<file path="config.mk">
export PLATFORM = ihp-sg13g2
export DESIGN_NAME = matrix_vector_engine
export DESIGN_NICKNAME = d
export VERILOG_FILES = /design/src/rtl/matrix_vector_engine.sv
export SDC_FILE = /design/constraint.sdc
export NUM_CORES = 2
export LEC_CHECK = 0
export ABC_AREA = 1
export BUFFER_PORTS_ARGS = -buffer_cell sg13g2_buf_2
export CAP_MARGIN = 40
export CORE_AREA = 18 18 564 567
export CTS_CLUSTER_SIZE = 8
export DETAILED_ROUTE_END_ITERATION = 16
export DIE_AREA = 0 0 582 585
export PLACE_DENSITY = 0.71
export SLEW_MARGIN = 25
export SYNTH_ARGS = -nofsm -noshare
export SYNTH_HDL_FRONTEND = slang
export SYNTH_SLANG_ARGS = --single-unit
</file>
<file path="constraint.sdc">
create_clock -name clk -period 8.6 [get_ports clk]
set_clock_uncertainty 0.2 [all_clocks]
set_input_delay 0.43 -clock clk [delete_from_list [all_inputs] [get_ports clk]]
set_output_delay 0.43 -clock clk [all_outputs]
set_load 0.03 [all_outputs]
</file>
<file path="src/rtl/matrix_vector_engine.sv">
// Fixed-point matrix-vector engine: loads a DIM x DIM matrix once per job, then
// streams input vectors through a one-MAC-per-cycle datapath with saturated write-back.
module matrix_vector_engine #(
  parameter int WIDTH = 32,
  parameter int DIM   = 4,
  parameter int FRAC  = 16,
  parameter int CNT_W = 14
) (
  input  logic             clk,
  input  logic             rst_n,
  input  logic             start,
  input  logic             transpose,
  input  logic [CNT_W-1:0] workItemCount,
  input  logic [WIDTH-1:0] matrixInAddr,
  input  logic [WIDTH-1:0] dataInAddr,
  input  logic [WIDTH-1:0] dataOutAddr,
  output logic             readEn,
  output logic [WIDTH-1:0] readAddr,
  input  logic             readValid,
  input  logic [WIDTH-1:0] dataIn,
  output logic             writeEn,
  output logic [WIDTH-1:0] writeAddr,
  output logic [WIDTH-1:0] writeData,
  input  logic             writeReady,
  output logic             busy,
  output logic             done
);

  localparam int BPW  = WIDTH / 8;
  localparam int NM   = DIM * DIM;
  localparam int MIW  = $clog2(NM);
  localparam int RCW  = $clog2(DIM);
  localparam int PW   = 2 * WIDTH;
  localparam int AW   = PW + RCW;

  typedef enum logic [2:0] {
    IDLE, LOAD_MAT, LOAD_VEC, MAC, WRITE, DONE
  } state_t;

  state_t             state_q, state_d;
  logic [WIDTH-1:0]   mat_base_q, mat_base_d;
  logic [WIDTH-1:0]   in_base_q, in_base_d;
  logic [WIDTH-1:0]   out_base_q, out_base_d;
  logic [CNT_W-1:0]   count_q, count_d;
  logic [CNT_W-1:0]   item_q, item_d;
  logic               transpose_q, transpose_d;
  logic [MIW-1:0]     idx_q, idx_d;
  logic [RCW-1:0]     row_q, row_d;
  logic [RCW-1:0]     col_q, col_d;
  logic [AW-1:0]      acc_q, acc_d;

  logic [WIDTH-1:0]   mat_q [NM];
  logic [WIDTH-1:0]   vec_q [DIM];

  logic [WIDTH-1:0]   mat_addr, vec_addr, out_addr;
  logic [MIW-1:0]     midx;
  logic [WIDTH-1:0]   a_s, b_s;
  logic signed [PW-1:0] prod, prod_sh;
  logic [AW-1:0]      term;
  logic [AW-WIDTH:0]  acc_top;
  logic [WIDTH-1:0]   sat;

  always_comb begin
    mat_addr = mat_base_q + WIDTH'(idx_q) * WIDTH'(BPW);
    vec_addr = in_base_q + (WIDTH'(item_q) * WIDTH'(DIM) + WIDTH'(idx_q)) * WIDTH'(BPW);
    out_addr = out_base_q + (WIDTH'(item_q) * WIDTH'(DIM) + WIDTH'(row_q)) * WIDTH'(BPW);
  end

  // Transpose only swaps the matrix index; the vector is always walked by column.
  always_comb begin
    midx = transpose_q ? MIW'(int'(col_q) * DIM + int'(row_q))
                       : MIW'(int'(row_q) * DIM + int'(col_q));
    a_s     = mat_q[midx];
    b_s     = vec_q[col_q];
    prod    = {{WIDTH{a_s[WIDTH-1]}}, a_s} * {{WIDTH{b_s[WIDTH-1]}}, b_s};
    prod_sh = prod >>> FRAC;
    term    = {{RCW{prod_sh[PW-1]}}, prod_sh};
  end

  always_comb begin
    acc_top = acc_q[AW-1:WIDTH-1];
    if ((&acc_top) || !(|acc_top)) begin
      sat = acc_q[WIDTH-1:0];
    end else if (acc_q[AW-1]) begin
      sat = {1'b1, {(WIDTH-1){1'b0}}};
    end else begin
      sat = {1'b0, {(WIDTH-1){1'b1}}};
    end
  end

  always_comb begin
    state_d     = state_q;
    mat_base_d  = mat_base_q;
    in_base_d   = in_base_q;
    out_base_d  = out_base_q;
    count_d     = count_q;
    item_d      = item_q;
    transpose_d = transpose_q;
    idx_d       = idx_q;
    row_d       = row_q;
    col_d       = col_q;
    acc_d       = acc_q;
    readEn      = 1'b0;
    readAddr    = '0;
    writeEn     = 1'b0;
    writeAddr   = '0;
    writeData   = '0;
    busy        = (state_q != IDLE);
    done        = (state_q == DONE);

    unique case (state_q)
      IDLE: begin
        if (start) begin
          mat_base_d  = matrixInAddr;
          in_base_d   = dataInAddr;
          out_base_d  = dataOutAddr;
          count_d     = workItemCount;
          transpose_d = transpose;
          item_d      = '0;
          idx_d       = '0;
          row_d       = '0;
          col_d       = '0;
          acc_d       = '0;
          state_d     = (workItemCount == '0) ? DONE : LOAD_MAT;
        end
      end
      LOAD_MAT: begin
        readEn   = 1'b1;
        readAddr = mat_addr;
        if (readValid) begin
          if (idx_q == MIW'(NM - 1)) begin
            idx_d   = '0;
            state_d = LOAD_VEC;
          end else begin
            idx_d = idx_q + 1'b1;
          end
        end
      end
      LOAD_VEC: begin
        readEn   = 1'b1;
        readAddr = vec_addr;
        if (readValid) begin
          if (idx_q == MIW'(DIM - 1)) begin
            idx_d   = '0;
            row_d   = '0;
            col_d   = '0;
            state_d = MAC;
          end else begin
            idx_d = idx_q + 1'b1;
          end
        end
      end
      MAC: begin
        // First column of a row restarts the sum instead of adding to it.
        acc_d = (col_q == '0) ? term : acc_q + term;
        if (col_q == RCW'(DIM - 1)) begin
          col_d   = '0;
          state_d = WRITE;
        end else begin
          col_d = col_q + 1'b1;
        end
      end
      WRITE: begin
        writeEn   = 1'b1;
        writeAddr = out_addr;
        writeData = sat;
        if (writeReady) begin
          if (row_q == RCW'(DIM - 1)) begin
            row_d = '0;
            if (item_q == count_q - CNT_W'(1)) begin
              state_d = DONE;
            end else begin
              item_d  = item_q + 1'b1;
              state_d = LOAD_VEC;
            end
          end else begin
            row_d   = row_q + 1'b1;
            state_d = MAC;
          end
        end
      end
      DONE: begin
        state_d = IDLE;
      end
      default: state_d = IDLE;
    endcase
  end

  always_ff @(posedge clk or negedge rst_n) begin
    if (!rst_n) begin
      state_q     <= IDLE;
      mat_base_q  <= '0;
      in_base_q   <= '0;
      out_base_q  <= '0;
      count_q     <= '0;
      item_q      <= '0;
      transpose_q <= 1'b0;
      idx_q       <= '0;
      row_q       <= '0;
      col_q       <= '0;
      acc_q       <= '0;
    end else begin
      state_q     <= state_d;
      mat_base_q  <= mat_base_d;
      in_base_q   <= in_base_d;
      out_base_q  <= out_base_d;
      count_q     <= count_d;
      item_q      <= item_d;
      transpose_q <= transpose_d;
      idx_q       <= idx_d;
      row_q       <= row_d;
      col_q       <= col_d;
      acc_q       <= acc_d;
    end
  end

  // Operand storage carries no reset; it is always fully reloaded before use.
  always_ff @(posedge clk) begin
    if (state_q == LOAD_MAT && readValid) begin
      mat_q[idx_q] <= dataIn;
    end
    if (state_q == LOAD_VEC && readValid) begin
      vec_q[RCW'(idx_q)] <= dataIn;
    end
  end

endmodule

</file>
# After elaboration in Yosys (flattened, before gate mapping)
# Memory sizes are Yosys's and may differ from the RTL's.
# Cells that the tools add are included.
# op_classes
add_sub_neg	13
multipliers	1
mux	45
reduce_logical	23
eq_ne	19
# ops
op	n
66-bit 2-to-1 mux	2
66-bit one-hot mux with 2 select lines	1
32-bit 2-to-1 mux	4
66-bit adder	1
32-bit by 19-bit adder with 32-bit output	2
32-bit by 32-bit multiplier with 64-bit output	1
32-bit one-hot mux with 2 select lines	1
14-bit 2-to-1 mux	4
35-bit AND reduction	1
35-bit OR reduction	1
32-bit by 6-bit adder with 32-bit output	1
3-bit 2-to-1 mux	10
14-bit one-hot mux with 2 select lines	1
4-bit 2-to-1 mux	6
2-bit inequality test (second input constant)	9
16-bit by 2-bit adder with 17-bit output	1
16-bit by 4-bit adder with 17-bit output	1
3-bit one-hot mux with 5 select lines	1
14-bit by 1-bit adder with 14-bit output (second input constant)	1
14-bit equality test	1
14-bit logical NOT	1
14-bit by 1-bit subtractor with 14-bit output (second input constant)	1
2-bit 2-to-1 mux	6
2-bit one-hot mux with 3 select lines	2
23 further kinds	41
# word_totals
out_inout_bits	100
n_memories	2
ramBits	640
input_bits	148
wordCells	114
register_bits	202
# memory_table
name	words	width	rd	rd_ports_with_merged_regs	write_ports	line	rtl
mat_q	16	32	1	0	1	52	logic [WIDTH-1:0] mat_q [NM];
vec_q	4	32	1	0	1	53	logic [WIDTH-1:0] vec_q [DIM];

# Longest topological paths before layout
# An unclocked memory read counts as a cell.
# depth
word_depth	7
depth_mapped	112
depth_no_buf	105

# Worst setup path after synthesis
# OpenSTA, ideal clock, no wires.
# synth_path
path_type	register -> register
from	reg transpose_q
to	reg acc_q[64]
setup_ns	0.118
stages_incl_launch_ff	92
setup_slack_ns	1.517
t_required_ns	8.282
period_less_slack_ns	7.083
path_buffers	16
t_arrival_ns	6.765
path_cell_list	dfrbpq_1 buf_16 inv_8 nand2_2 nand2_2 buf_16 buf_16 buf_16 buf_16 buf_16 buf_16 buf_16 buf_16 buf_16 buf_16 buf_16 buf_16 o21ai_1 [... 56 more ...] buf_8 nand2b_1 nor2b_1 nand2_2 nand2_2 nand2_2 nand2_2 nand3_1 nand2_2 nand2_2 nand2_2 nand2_2 nand2_1 nand2_2 nand3_1 nand2_2 nand2_2 nand2_2
# synth_between
elab_chain_len	6
# synth_lines
element	line	rtl
start, declared	46	logic transpose_q, transpose_d;
start signal, assigned	209	transpose_q <= transpose_d;
4-bit 2-to-1 mux *	71	midx = transpose_q ? MIW'(int'(col_q) * DIM + int'(row_q))
memory read 16 x 32 bit *	-	
32-bit by 32-bit multiplier with 64-bit output *	75	prod = {{WIDTH{a_s[WIDTH-1]}}, a_s} * {{WIDTH{b_s[WIDTH-1]}}, b_s};
66-bit adder	155	acc_d = (col_q == '0) ? term : acc_q + term;
66-bit 2-to-1 mux *	155	
66-bit one-hot mux with 2 select lines *	111	unique case (state_q)
end signal, assigned	201	acc_q <= '0;
end signal, assigned	213	acc_q <= acc_d;
end, declared	50	logic [AW-1:0] acc_q, acc_d;
# Mark *: on every way between the ends. The rest lies on a longest branch, timed or not.
# A chain may end at the register's enable or synchronous reset.

# Final worst setup path
# layout_path
from	reg transpose_q
to	reg acc_q[59]
# Same word-level chain as after synthesis.

==> load_flow_metrics.sql <==
INSERT INTO impl_metrics (metric_group, metric, value, unit) VALUES
('run_status', 'status', 'finished with violations', ''),
('run_status', 'failing_checks', 'fanout limit', ''),
('logic_synthesis', 'synth_simple_gate_area_share', '28.64', '%'),
('floorplan', 'core_area', '0.2991', 'mm2'),
('place', 'place.gp.congestion', '0.5247', ''),
('floorplan', 'die-height', '585', 'um'),
('timing', 'worstMarginPinSlew', '0.7755', 'ns'),
('detailed_routing', 'via_count', '86743', ''),
('clock_tree', 'tritoncts', 'done', ''),
('detailed_routing', 'drc', '0', ''),
('logic_synthesis', 'synthesis.instances', '13086', ''),
('critical_path', 'cell_with_the_largest_stage_delay_on_the_worst_path', 'dfrbpq_2', ''),
('critical_path', 'worst_path_most_repeated_cell', 'nand2_2', ''),
('timing', 'drv_fanout', '1', ''),
('floorplan', 'dieArea', '0.3405', 'mm2'),
('timing', 'setup_viol', '0', ''),
('detailed_routing', 'detailedRoute.firstPassIterationCount', '7', ''),
('hold_path', 'worst_hold_path_type', 'register to register', ''),
('final_layout', 'finalInstanceArea', '0.1765', 'mm2'),
('clock_tree', 'max-clock-path-buffers', '3', ''),
('timing', 'max_freq', '0.1245', 'GHz'),
('final_layout', 'layout.cells.most_common', 'nand2_1', ''),
('floorplan', 'std_cell_rows', '145', ''),
('logic_synthesis', 'syn_avg_cell_area', '12.48', 'um2'),
('critical_path', 'crit_type', 'register to register', ''),
('timing', 'slew_headroom', '69.07', '%'),
('logic_synthesis', 'synth_compound_gate_area_share', '15.46', '%'),
('timing', 'layout_worst_path_cycle_share', '93.39', '%'),
('logic_synthesis', 'synth_ff_type', 'dfrbpq_1', ''),
('critical_path', 'worst_ep_required_time', '8.66', 'ns'),
('grt', 'grt_pass1_vias', '83073', ''),
('final_layout', 'area.sequential', '0.04126', 'mm2'),
('grt', 'grtUsageTotal', '13.20', '%'),
('place', 'detailed_place.area', '0.1670', 'mm2'),
('grt', 'grt_first_pass_wirelength', '552.4', 'mm'),
('logic_synthesis', 'postSynthRegisterBits', '842', ''),
('clock_tree', 'cts.htree.levels', '4', ''),
('detailed_routing', 'route.final.wire_length', '362.1', 'mm'),
('timing', 'grt_setup_unrepaired', 'yes', ''),
('critical_path', 'critPathLaunchType', 'register', ''),
('critical_path', 'critical_path.endpoint_type', 'register', ''),
('final_layout', 'flow.area_growth_from_synthesis', '8.101', '%'),
('logic_synthesis', 'synth-warning-count', '1', ''),
('critical_path', 'critPathArrivalTime', '8.09', 'ns'),
('detailed_routing', 'drtAntennaViolNets', '0', ''),
('floorplan', 'die_width', '582', 'um'),
('logic_synthesis', 'muxShareOfSynthArea', '0.5222', '%'),
('detailed_routing', 'post_drt_via_cell_ratio', '5.919', ''),
('logic_synthesis', 'mappedNetlistArea', '0.1633', 'mm2'),
('logic_synthesis', 'yosys.area_share.xor_xnor', '19.19', '%'),
('final_layout', 'nets', '14795', ''),
('place', 'hpwl', '300.2', 'mm'),
('timing', 'setup_ws', '0.5685', 'ns'),
('clock_tree', 'clk_transition_reported_paths', '0.02', 'ns'),
('grt', 'initial_antenna_violation_count', '1', ''),
('grt', 'grt_overflow', '0', ''),
('logic_synthesis', 'ys_seq_area_share', '25.26', '%'),
('timing', 'drv_slew', '0', ''),
('final_layout', 'multiInputGateArea', '0.1043', 'mm2'),
('floorplan', 'floorplan.initialDensity', '54.59', '%'),
('place', 'detailedPlace.worstSlack', '0.1804', 'ns'),
('place', 'numPortBuffers', '247', ''),
('floorplan', 'tap_cells', '0', ''),
('floorplan', 'ios', '248', ''),
('final_layout', 'post_layout_nonfiller_instances', '14654', ''),
('critical_path', 'cp_max_fo', '8', ''),
('final_layout', 'drive_above_1_share', '8.790', '%'),
('clock_tree', 'numClockSinks', '842', ''),
('clock_tree', 'clock_tree_root', 'buf_16', ''),
('clock_tree', 'insertion_delay', '0.38', 'ns'),
('final_layout', 'layout.cells.most_common_list', 'nand2_1 (2251), xor2_1 (1420), o21ai_1 (1205)', ''),
('logic_synthesis', 'netlist-cell-type-count', '40', ''),
('critical_path', 'critical_path.max_stage_delay', '0.26', 'ns'),
('logic_synthesis', 'synth_comb_area_leader', 'simple AND/OR/NAND/NOR gates', ''),
('timing', 'period_minus_slack', '8.032', 'ns'),
('clock_tree', 'number_of_buffers_created_by_cts', '123', ''),
('detailed_routing', 'routedWlPerCell', '24.71', 'um'),
('timing', 'hold_viol_final', '0', ''),
('final_layout', 'fill_cells', '16864', ''),
('grt', 'grt_max_degree', '17', ''),
('job', 'drv.max_cap_violation_count', '0', ''),
('place', 'placed_cells_incl_taps', '14278', ''),
('detailed_routing', 'initialDrtViolationCount', '5259', '');
[final timing paths]
kind / start / to / slack (ns) / depth (start not counted)
worst max-delay path: transpose_q / acc_q[59] / 0.57 / 86
worst min-delay path: mat_q[4][2] / mat_q[4][2] / 0.08 / 2
worst max register to register: transpose_q / acc_q[59] / 0.57 / 86
worst min register to register: mat_q[4][2] / mat_q[4][2] / 0.08 / 2
max in group asynchronous: rst_n / in_base_q[1] / 5.79 / 10
min in group asynchronous: rst_n / acc_q[50] / 0.51 / 2
[cells in the mapped netlist (51+ instances only)]
| cell | instances | area [um2] |
|---|---|---|
| nand2_1 | 2258 | 16390 |
| xor2_1 | 1420 | 20610 |
| o21ai_1 | 1205 | 10930 |
| nor2_1 | 1095 | 7947 |
| inv_1 | 887 | 4828 |
| dfrbpq_1 | 842 | 41250 |
| a21oi_1 | 800 | 7258 |
| xnor2_1 | 739 | 10730 |
| nand3_1 | 627 | 5688 |
| buf_1 | 432 | 3135 |
| a21o_1 | 431 | 5474 |
| nand2b_1 | 373 | 3384 |
| nand2_2 | 363 | 3952 |
| and2_1 | 341 | 3094 |
| nor2b_1 | 272 | 2468 |
| buf_2 | 124 | 1125 |
| buf_8 | 123 | 2901 |
| buf_16 | 87 | 3946 |
| buf_4 | 74 | 1074 |
| nor2_2 | 72 | 783.8 |
| nor3_1 | 69 | 626.0 |
| a22oi_1 | 64 | 694.3 |
| inv_2 | 57 | 413.7 |
| a21oi_2 | 51 | 740.3 |
[state kept, by name, summed over array words and instances, names as in the netlist]
name and count:
vec_q 128, item_q 14, idx_q 4, state_q 3, mat_base_q 32, row_q 2
mat_q 512, out_base_q 32, acc_q 66, count_q 14, transpose_q 1, col_q 2
in_base_q 32
[what timing repair did]
item	CTS	global route
hold buffers	124	7
endpoints found under the hold margin	156	27
setup buffers	0	115
resized for setup	0	131
endpoints found under the setup margin	0	23
[stage by stage]
step                setup TNS [ns]  util, %  hold WS [ns]
CTS                              0    58.48     0.0004839
floorplan                        0        -       0.06551
finish                           0    59.01       0.08461
detailed placement               0    55.83       0.07868
global route               -0.2898    59.01      0.002768
global placement                 0    55.82       0.07463
[worst max-delay path, delay by kind of cell, from the launching register on]
kind	cells	cell delay, ns
AO/OA/AOI/OAI	8	0.76
flip-flops	1	0.26
XOR/XNOR	12	1.93
AND/OR/NAND/NOR	55	3.58
buffers and inverters	11	1.16
[metal layers]
layer   wire, um  vias to the layer above  GRT usage (%)
Metal5       461                        -              0
Metal4     22590                       32         0.7924
Metal3    160000                     2976          21.86
Metal2    179000                    39107          30.94
Metal1         -                    44628              -
[area by class of cell]
type | count | share of cell area, %
flip-flops and latches | 842 | 23.37
inverters | 972 | 3.208
clock buffers | 130 | 3.341
clock inverters | 1 | 0.003084
repair buffers | 1637 | 8.328
multi-input cells | 10431 | 59.11
diodes | 1 | 0.003084
tie cells | 640 | 2.631
[logic make-up (layout without fill, tap and decap cells)]
group / Yosys count / after routing
flops: 842 / 842
simple gates: 5664 / 5664
buf+inv: 1812 / 2740
other cells: 1 / 641
compound gates: 2561 / 2561
mux: 47 / 47
xor+xnor: 2159 / 2159
Power is not shown: default switching activity piles up to over one toggle a cycle in this logic, so the estimate is an artifact.
